<file path="src/rtl/engine_inv_key_generator.sv">
// ---------------------------------------------------------------------------
// engine_inv_key_generator
//   Inverse AES-128 key schedule. Starting from the round-10 key, walks the
//   expansion backwards one round per step and exposes all eleven round keys
//   in parallel; round0_key is the recovered cipher key. transformer_start
//   tells the downstream inverse transformer that every key is valid.
//
// Ports
//   clk                        system clock, rising edge
//   rst_                       synchronous active-high reset
//   key_in[127:0]              round-10 key (w40 in [127:96] .. w43 in [31:0])
//   key_start                  level start request, sampled only in IDLE
//   transformer_start          high once all round keys are valid
//   round0_key..round10_key    round keys
//
// Optional build macro: INV_KEY_SBOX_REG_EN
//   When defined, a register stage follows SubWord and each backward step
//   takes two cycles instead of one. Key values are the same in both builds.
// ---------------------------------------------------------------------------
module engine_inv_key_generator (
    input  logic         clk,
    input  logic         rst_,
    input  logic [127:0] key_in,
    input  logic         key_start,
    output logic         transformer_start,
    output logic [127:0] round0_key,
    output logic [127:0] round1_key,
    output logic [127:0] round2_key,
    output logic [127:0] round3_key,
    output logic [127:0] round4_key,
    output logic [127:0] round5_key,
    output logic [127:0] round6_key,
    output logic [127:0] round7_key,
    output logic [127:0] round8_key,
    output logic [127:0] round9_key,
    output logic [127:0] round10_key
);

    typedef enum logic [1:0] {IDLE, RUN, DONE} state_t;

    // Forward AES S-box, entry 0x00 in the most significant byte.
    localparam logic [2047:0] SBOX_TBL = {
        128'h637c777bf26b6fc53001672bfed7ab76,
        128'hca82c97dfa5947f0add4a2af9ca472c0,
        128'hb7fd9326363ff7cc34a5e5f171d83115,
        128'h04c723c31896059a071280e2eb27b275,
        128'h09832c1a1b6e5aa0523bd6b329e32f84,
        128'h53d100ed20fcb15b6acbbe394a4c58cf,
        128'hd0efaafb434d338545f9027f503c9fa8,
        128'h51a3408f929d38f5bcb6da2110fff3d2,
        128'hcd0c13ec5f974417c4a77e3d645d1973,
        128'h60814fdc222a908846eeb814de5e0bdb,
        128'he0323a0a4906245cc2d3ac629195e479,
        128'he7c8376d8dd54ea96c56f4ea657aae08,
        128'hba78252e1ca6b4c6e8dd741f4bbd8b8a,
        128'h703eb5664803f60e613557b986c11d9e,
        128'he1f8981169d98e949b1e87e9ce5528df,
        128'h8ca1890dbfe6426841992d0fb054bb16
    };

    function automatic logic [7:0] sbox(input logic [7:0] x);
        // (255 - x) * 8 == {~x, 3'b000}
        return SBOX_TBL[{~x, 3'b000} +: 8];
    endfunction

    function automatic logic [7:0] rcon(input logic [3:0] r);
        case (r)
            4'd1:    return 8'h01;
            4'd2:    return 8'h02;
            4'd3:    return 8'h04;
            4'd4:    return 8'h08;
            4'd5:    return 8'h10;
            4'd6:    return 8'h20;
            4'd7:    return 8'h40;
            4'd8:    return 8'h80;
            4'd9:    return 8'h1b;
            4'd10:   return 8'h36;
            default: return 8'h00;
        endcase
    endfunction

    state_t         r_state;
    state_t         w_state_nxt;
    logic [3:0]     r_round;
    logic [127:0]   r_keys [0:10];
    logic           r_ts;

    logic [127:0]   w_cur;
    logic [31:0]    w_d_n, w_c_n, w_b_n;
    logic [31:0]    w_rot;
    logic [31:0]    w_sub;
    logic [127:0]   w_prev;
    logic           w_step_fire;

    // Backward step: recover key r-1 from key r = (a,b,c,d).
    assign w_cur = r_keys[r_round];
    assign w_d_n = w_cur[31:0]  ^ w_cur[63:32];
    assign w_c_n = w_cur[63:32] ^ w_cur[95:64];
    assign w_b_n = w_cur[95:64] ^ w_cur[127:96];
    assign w_rot = {w_d_n[23:0], w_d_n[31:24]};
    assign w_sub = {sbox(w_rot[31:24]), sbox(w_rot[23:16]),
                    sbox(w_rot[15:8]),  sbox(w_rot[7:0])};

`ifdef INV_KEY_SBOX_REG_EN
    logic           r_phase;
    logic [31:0]    r_sub, r_dn, r_cn, r_bn;

    // Word a is still intact in r_keys[r_round] during the second cycle.
    assign w_prev      = {w_cur[127:96] ^ r_sub ^ {rcon(r_round), 24'h0},
                          r_bn, r_cn, r_dn};
    assign w_step_fire = (r_state == RUN) && r_phase;

    always_ff @(posedge clk) begin
        if (rst_) begin
            r_phase <= 1'b0;
            r_sub   <= '0;
            r_dn    <= '0;
            r_cn    <= '0;
            r_bn    <= '0;
        end else if (r_state == RUN) begin
            r_phase <= ~r_phase;
            if (!r_phase) begin
                r_sub <= w_sub;
                r_dn  <= w_d_n;
                r_cn  <= w_c_n;
                r_bn  <= w_b_n;
            end
        end else begin
            r_phase <= 1'b0;
        end
    end
`else
    assign w_prev      = {w_cur[127:96] ^ w_sub ^ {rcon(r_round), 24'h0},
                          w_b_n, w_c_n, w_d_n};
    assign w_step_fire = (r_state == RUN);
`endif

    always_comb begin
        w_state_nxt = r_state;
        unique case (r_state)
            IDLE:    if (key_start) w_state_nxt = RUN;
            RUN:     if (w_step_fire && r_round == 4'd1) w_state_nxt = DONE;
            DONE:    if (!key_start) w_state_nxt = IDLE;
            default: w_state_nxt = IDLE;
        endcase
    end

    always_ff @(posedge clk) begin
        if (rst_) r_state <= IDLE;
        else      r_state <= w_state_nxt;
    end

    always_ff @(posedge clk) begin
        if (rst_) begin
            r_round <= '0;
            r_ts    <= 1'b0;
            for (int unsigned i = 0; i < 11; i++) r_keys[i] <= '0;
        end else begin
            if (r_state == IDLE && key_start) begin
                r_keys[10] <= key_in;
                r_round    <= 4'd10;
                r_ts       <= 1'b0;
            end else if (w_step_fire) begin
                r_keys[r_round - 4'd1] <= w_prev;
                r_round                <= r_round - 4'd1;
                if (r_round == 4'd1) r_ts <= 1'b1;
            end
        end
    end

    assign transformer_start = r_ts;
    assign round0_key  = r_keys[0];
    assign round1_key  = r_keys[1];
    assign round2_key  = r_keys[2];
    assign round3_key  = r_keys[3];
    assign round4_key  = r_keys[4];
    assign round5_key  = r_keys[5];
    assign round6_key  = r_keys[6];
    assign round7_key  = r_keys[7];
    assign round8_key  = r_keys[8];
    assign round9_key  = r_keys[9];
    assign round10_key = r_keys[10];

endmodule

</file>
<file path="config.mk">
export PLATFORM = asap7
export DESIGN_NAME = engine_inv_key_generator
export DESIGN_NICKNAME = d
export VERILOG_FILES = /design/src/rtl/engine_inv_key_generator.sv
export SDC_FILE = /design/constraint.sdc
export NUM_CORES = 2
export LEC_CHECK = 0
export BUFFER_PORTS_ARGS = -buffer_cell BUFx2_ASAP7_75t_R
export CORE_MARGIN = 3
export CORE_UTILIZATION = 55
export CORNER = WC
export CTS_BUF_LIST = BUFx4_ASAP7_75t_R BUFx8_ASAP7_75t_R
export DETAILED_ROUTE_END_ITERATION = 7
export PLACE_DENSITY = 0.92
export SETUP_SLACK_MARGIN = 30.0
export SLEW_MARGIN = 20
export SYNTH_ARGS = -nofsm -noshare
export SYNTH_HDL_FRONTEND = slang
export SYNTH_SLANG_ARGS = --single-unit
</file>
<file path="constraint.sdc">
# times in ps, capacitances in fF
create_clock -name clk -period 895 [get_ports clk]
set_clock_uncertainty 20 [all_clocks]
set_input_delay 89.5 -clock clk [delete_from_list [all_inputs] [get_ports clk]]
set_output_delay 89.5 -clock clk [all_outputs]
set_load 5 [all_outputs]
</file>
==> results.md <==
- Outcome: finished, violations left
- Violated checks: negative setup slack
- Final wirelength: ~80000 µm
- Share of post-route cells with drive strength above 1: between 40% and 50%
- Gate Count Post-Synth: roughly 14k
- Final ANT Viol Nets: 0
- Fill cell count: between 10k and 15k
- Largest net degree at the start of global routing: 92
- Simple-Gate Fraction of Synth Area: 20.1%
- Gr usage total: a little under a quarter
- Post-synth ARST share: 0%
- Max Cap Viol: 0
- Critical-path top delay cell: DFFHQNx3
- Die Wd: 61.4 µm
- Area leader, netlist: DFFHQNx1
- WP data arrival: approximately 1200 ps
- Reg2reg setup slack: -158 ps
- Crit-path cells: BUFx6f -> BUFx12f -> OA211x2 -> OA33x2 -> AND2x2 -> XOR2x2 -> BUFx3 -> OR3x1 -> AO21x1 -> AND5x1 -> OA222x2 -> AO32x1 -> BUFx6f -> XNOR2x2 -> BUFx6f -> OAI22x1
- Number of port buffers: about 1.5k
- P_leak: around 28 µW
- Hpwl dp: between 50000 and 60000 µm
- DP Area: 1850 µm²
- Die ar.: around 3800 µm²
- Synthesized flop and latch total: around 2.1k
- Final instance area: 1970 µm²
- Setup crit end: r_keys[5][103]$_SDFFCE_PN0P_
- WHS Path Cells: 5
- Compound-cell area share of the yosys netlist: ~31%
- Fin nets: 16.4k
- Warnings, synthesis: 1
- Synth top cells by count: 2055 x DFFHQNx1, 1708 x INVx1, 1357 x BUFx2
- DR iter-0 viols: about 6k
- Sequential power share: 25.0%
- Yosys cell types: 50
- Switching Share: roughly two fifths
- Most common cell in the netlist: DFFHQNx1
- Tmin final: approximately 1100 ps
- GPL Wtd Cong: ~0.76
- Post-synthesis adder-cell area fraction: less than 1%
- I/O pin total: 1540
- Final-report hold violation count: 0
- Final std cells w/o fill: around 17k
- Largest family of logic cells by synthesized area: compound AO/OA/AOI/OAI gates
- Crit Reg-Reg Endpoint: r_keys[5][103]$_SDFFCE_PN0P_
- Worst skew pair latency: around 210 ps
- Via count: 166k
- Routed wl M3: 31800 µm
- Comb power frac: between 50% and 60%
- Setup CP Type: reg2reg
- RSZ-0062 raised after global routing: yes
- Clk network pwr share: between 15 and 20%
- Core area: 3050 µm²
- Mapped Area: roughly 1700 µm²
- Pwr/cell area: between 5000 and 6000 nW/µm²
- Vias in the first global route: around 140k
- Ant diodes: 0
- Syn Area/Cell: about 0.12 µm²
- Cell row count: 204
- Xor/xnor cell area share of the yosys netlist: under 10%
- Crit path max fanout: 49
- Placed cell count: between 15k and 20k
- Worst setup EP type: flop
- Synth-to-layout area growth: 16.6%
- Endpoints failing setup: 1491
- Clock sink total: approximately 2.1k
- TritonCTS clock tree: built
- WL M4: roughly 20000 µm
- Ranking of synthesized cells by area: DFFHQNx1 36%, AO21x1 6.9%, OA211x2 6.3%, NAND2x1 5.9%, BUFx2 5.9%
- DRC violations left: 0
- R2R Path Start: r_round[0]$_SDFFE_PP0P_
- Top sig layer: M7
- First-pass GRT wire length: 101000 µm
- Post-route setup TNS: -125769 ps
- Hold crit path type: in2reg
- Startpoint Class: flop
- Num CTS Buffers: roughly 240
- Tcrit/Tclk final: 118%
- Worst VDD drop: around 3600 µV
- Clk slew on worst S/H paths: about 23 ps
- Seq/Total Area, Yosys: between 30 and 40%
- Starting Density: approximately 55%
- H-tree depth: 4
- Most used cell, CP: BUFx6f
- WL/cell: about 4.5 µm
- Worst Setup SP: r_round[0]$_SDFFE_PP0P_
- Max Transition Viols Final: 0
- Slowest stage delay, CP: ~130 ps
- Switching power total: between 4000 and 5000 µW
- Fmax: about 0.95 GHz
- GRT overflow: 0
- Chip Height: 61.4 µm
- Worst-case clock buffer depth: 4
- Worst reg-to-reg path cell count: 16
- Syn nets: approximately 14k
- Clock Tree Root: BUFx8
- Req. time, crit path: a little over 1000 ps
- Final WS setup: -158 ps
- DRT M2 WL: approximately 17000 µm
- Slew @ Worst Pin: ~260 ps
- Via density: approximately 9.7
- Share of the synthesized area in the top cell type: a little over a third
- Post-synth top flop: DFFHQNx1
- Router iterations before antenna repair: 8
- Relative slew margins: 17.7%
- Internal: a little over 6000 µW
==> flip-flops by register name (all words and copies together), names as in the netlist <==
register,flops
r_keys,2048
transformer_start,1
r_state,2
r_round,4
==> cell families (layout without fill, tap and decap cells) <==
group | after synthesis | count (layout)
XOR/XNOR | 183 | 191
buffers and inverters | 3239 | 5763
adder cells (fa/ha/maj) | 1 | 1
AO/OA/AOI/OAI | 4657 | 4657
flip-flops | 2055 | 2055
AND/OR/NAND/NOR | 3807 | 3807
==> power by group through the flow <==
stage	clock, µW	sequential, µW	combinational [µW]
finish	1860	2600	5950
global route	1890	2610	5970
CTS	1810	2600	5660
detailed placement	0	2670	5550
global placement	0	2670	5530
floorplan	0	2650	3940
==> layer usage <==
layer	track usage (%)	vias to the layer above
M1	-	52619
M3	41.0	25211
M6	0.633	52
M7	0.713	-
M2	41.3	82350
M4	18.5	5303
M5	12.9	529
==> critical path, delay by kind of cell, from the launching register on <==
family,cells,cell delay [ps]
and+or+nand+nor,3,145
AOI/OAI and AO/OA,6,299
xor gates and xnor gates,2,156
DFF,1,128
buffers and inverters,5,226
==> placed cells by master (no fill, tap or decap), types with 25 or more instances in the layout <==
cell	n
AOI22x1	36
AO221x1	191
XOR2x2	45
OAI21x1	605
NAND2x2	38
DFFHQNx1	2051
NAND2x1	1107
AND4x1	94
OAI22x1	294
OR2x2	145
OA33x2	108
BUFx5	76
AO31x2	38
INVx1	1694
INVx2	38
OA21x2	651
BUFx4	88
AOI21x1	51
AND2x2	403
BUFx2	2859
OA211x2	915
OA22x2	31
OR4x1	80
NOR2x1	513
AND3x1	479
OR3x1	864
AO21x1	1333
AO32x1	242
BUFx8	302
XNOR2x2	131
BUFx3	273
OA31x2	25
BUFx6f	341
AO22x1	32
==> metrics by stage <==
| step | total power [µW] | utilization [%] | worst slack, ps | hold slack, ps |
|---|---|---|---|---|
| 2_1_floorplan | 6590 | - | -11.6 | 55.1 |
| 3_3_place_gp | 8200 | 60.7 | -142 | 56.4 |
| 3_5_place_dp | 8220 | 60.8 | -138 | 57.3 |
| 4_1_cts | 10100 | 64.1 | -135 | 0.0276 |
| 5_1_grt | 10500 | 64.5 | -160 | 1.75 |
| 6_report | 10400 | 64.5 | -158 | 11.7 |
==> worst min-delay path by stage <==
stage                                      start                            to  slack [ps]
global placement        r_keys[9][104]$_DFFE_PP_      r_keys[9][104]$_DFFE_PP_          56
CTS                                    key_in[1]       r_keys[10][1]$_DFFE_PP_        0.03
global route                          key_in[50]      r_keys[10][50]$_DFFE_PP_           2
finish                               key_in[118]     r_keys[10][118]$_DFFE_PP_          12
detailed placement  r_keys[7][106]$_SDFFCE_PN0P_  r_keys[7][106]$_SDFFCE_PN0P_          57
floorplan              r_keys[10][119]$_DFFE_PP_     r_keys[10][119]$_DFFE_PP_          55
==> layout make-up <==
cell class	instances	area (µm²)	share of cell area, %
Clock buffer	389	61.6	3.14
Clock inverter	46	4.52	0.230
Inverter	1712	75.3	3.83
Multi-Input combinational cell	8656	901	45.8
Sequential cell	2055	599	30.5
Tap cell	614	17.9	0.911
Timing Repair Buffer	3616	306	15.6
==> timing repair <==
| action | CTS | global route |
|---|---|---|
| setup buffers | 19 | 28 |
| gates cloned | 5 | 5 |
| hold endpoints to repair | 152 | 0 |
| pin swaps | 17 | 29 |
| setup endpoints to repair | 1507 | 1557 |
| hold buffers | 433 | 0 |
| resized for setup | 54 | 67 |
(Power assumes the default switching activity.)
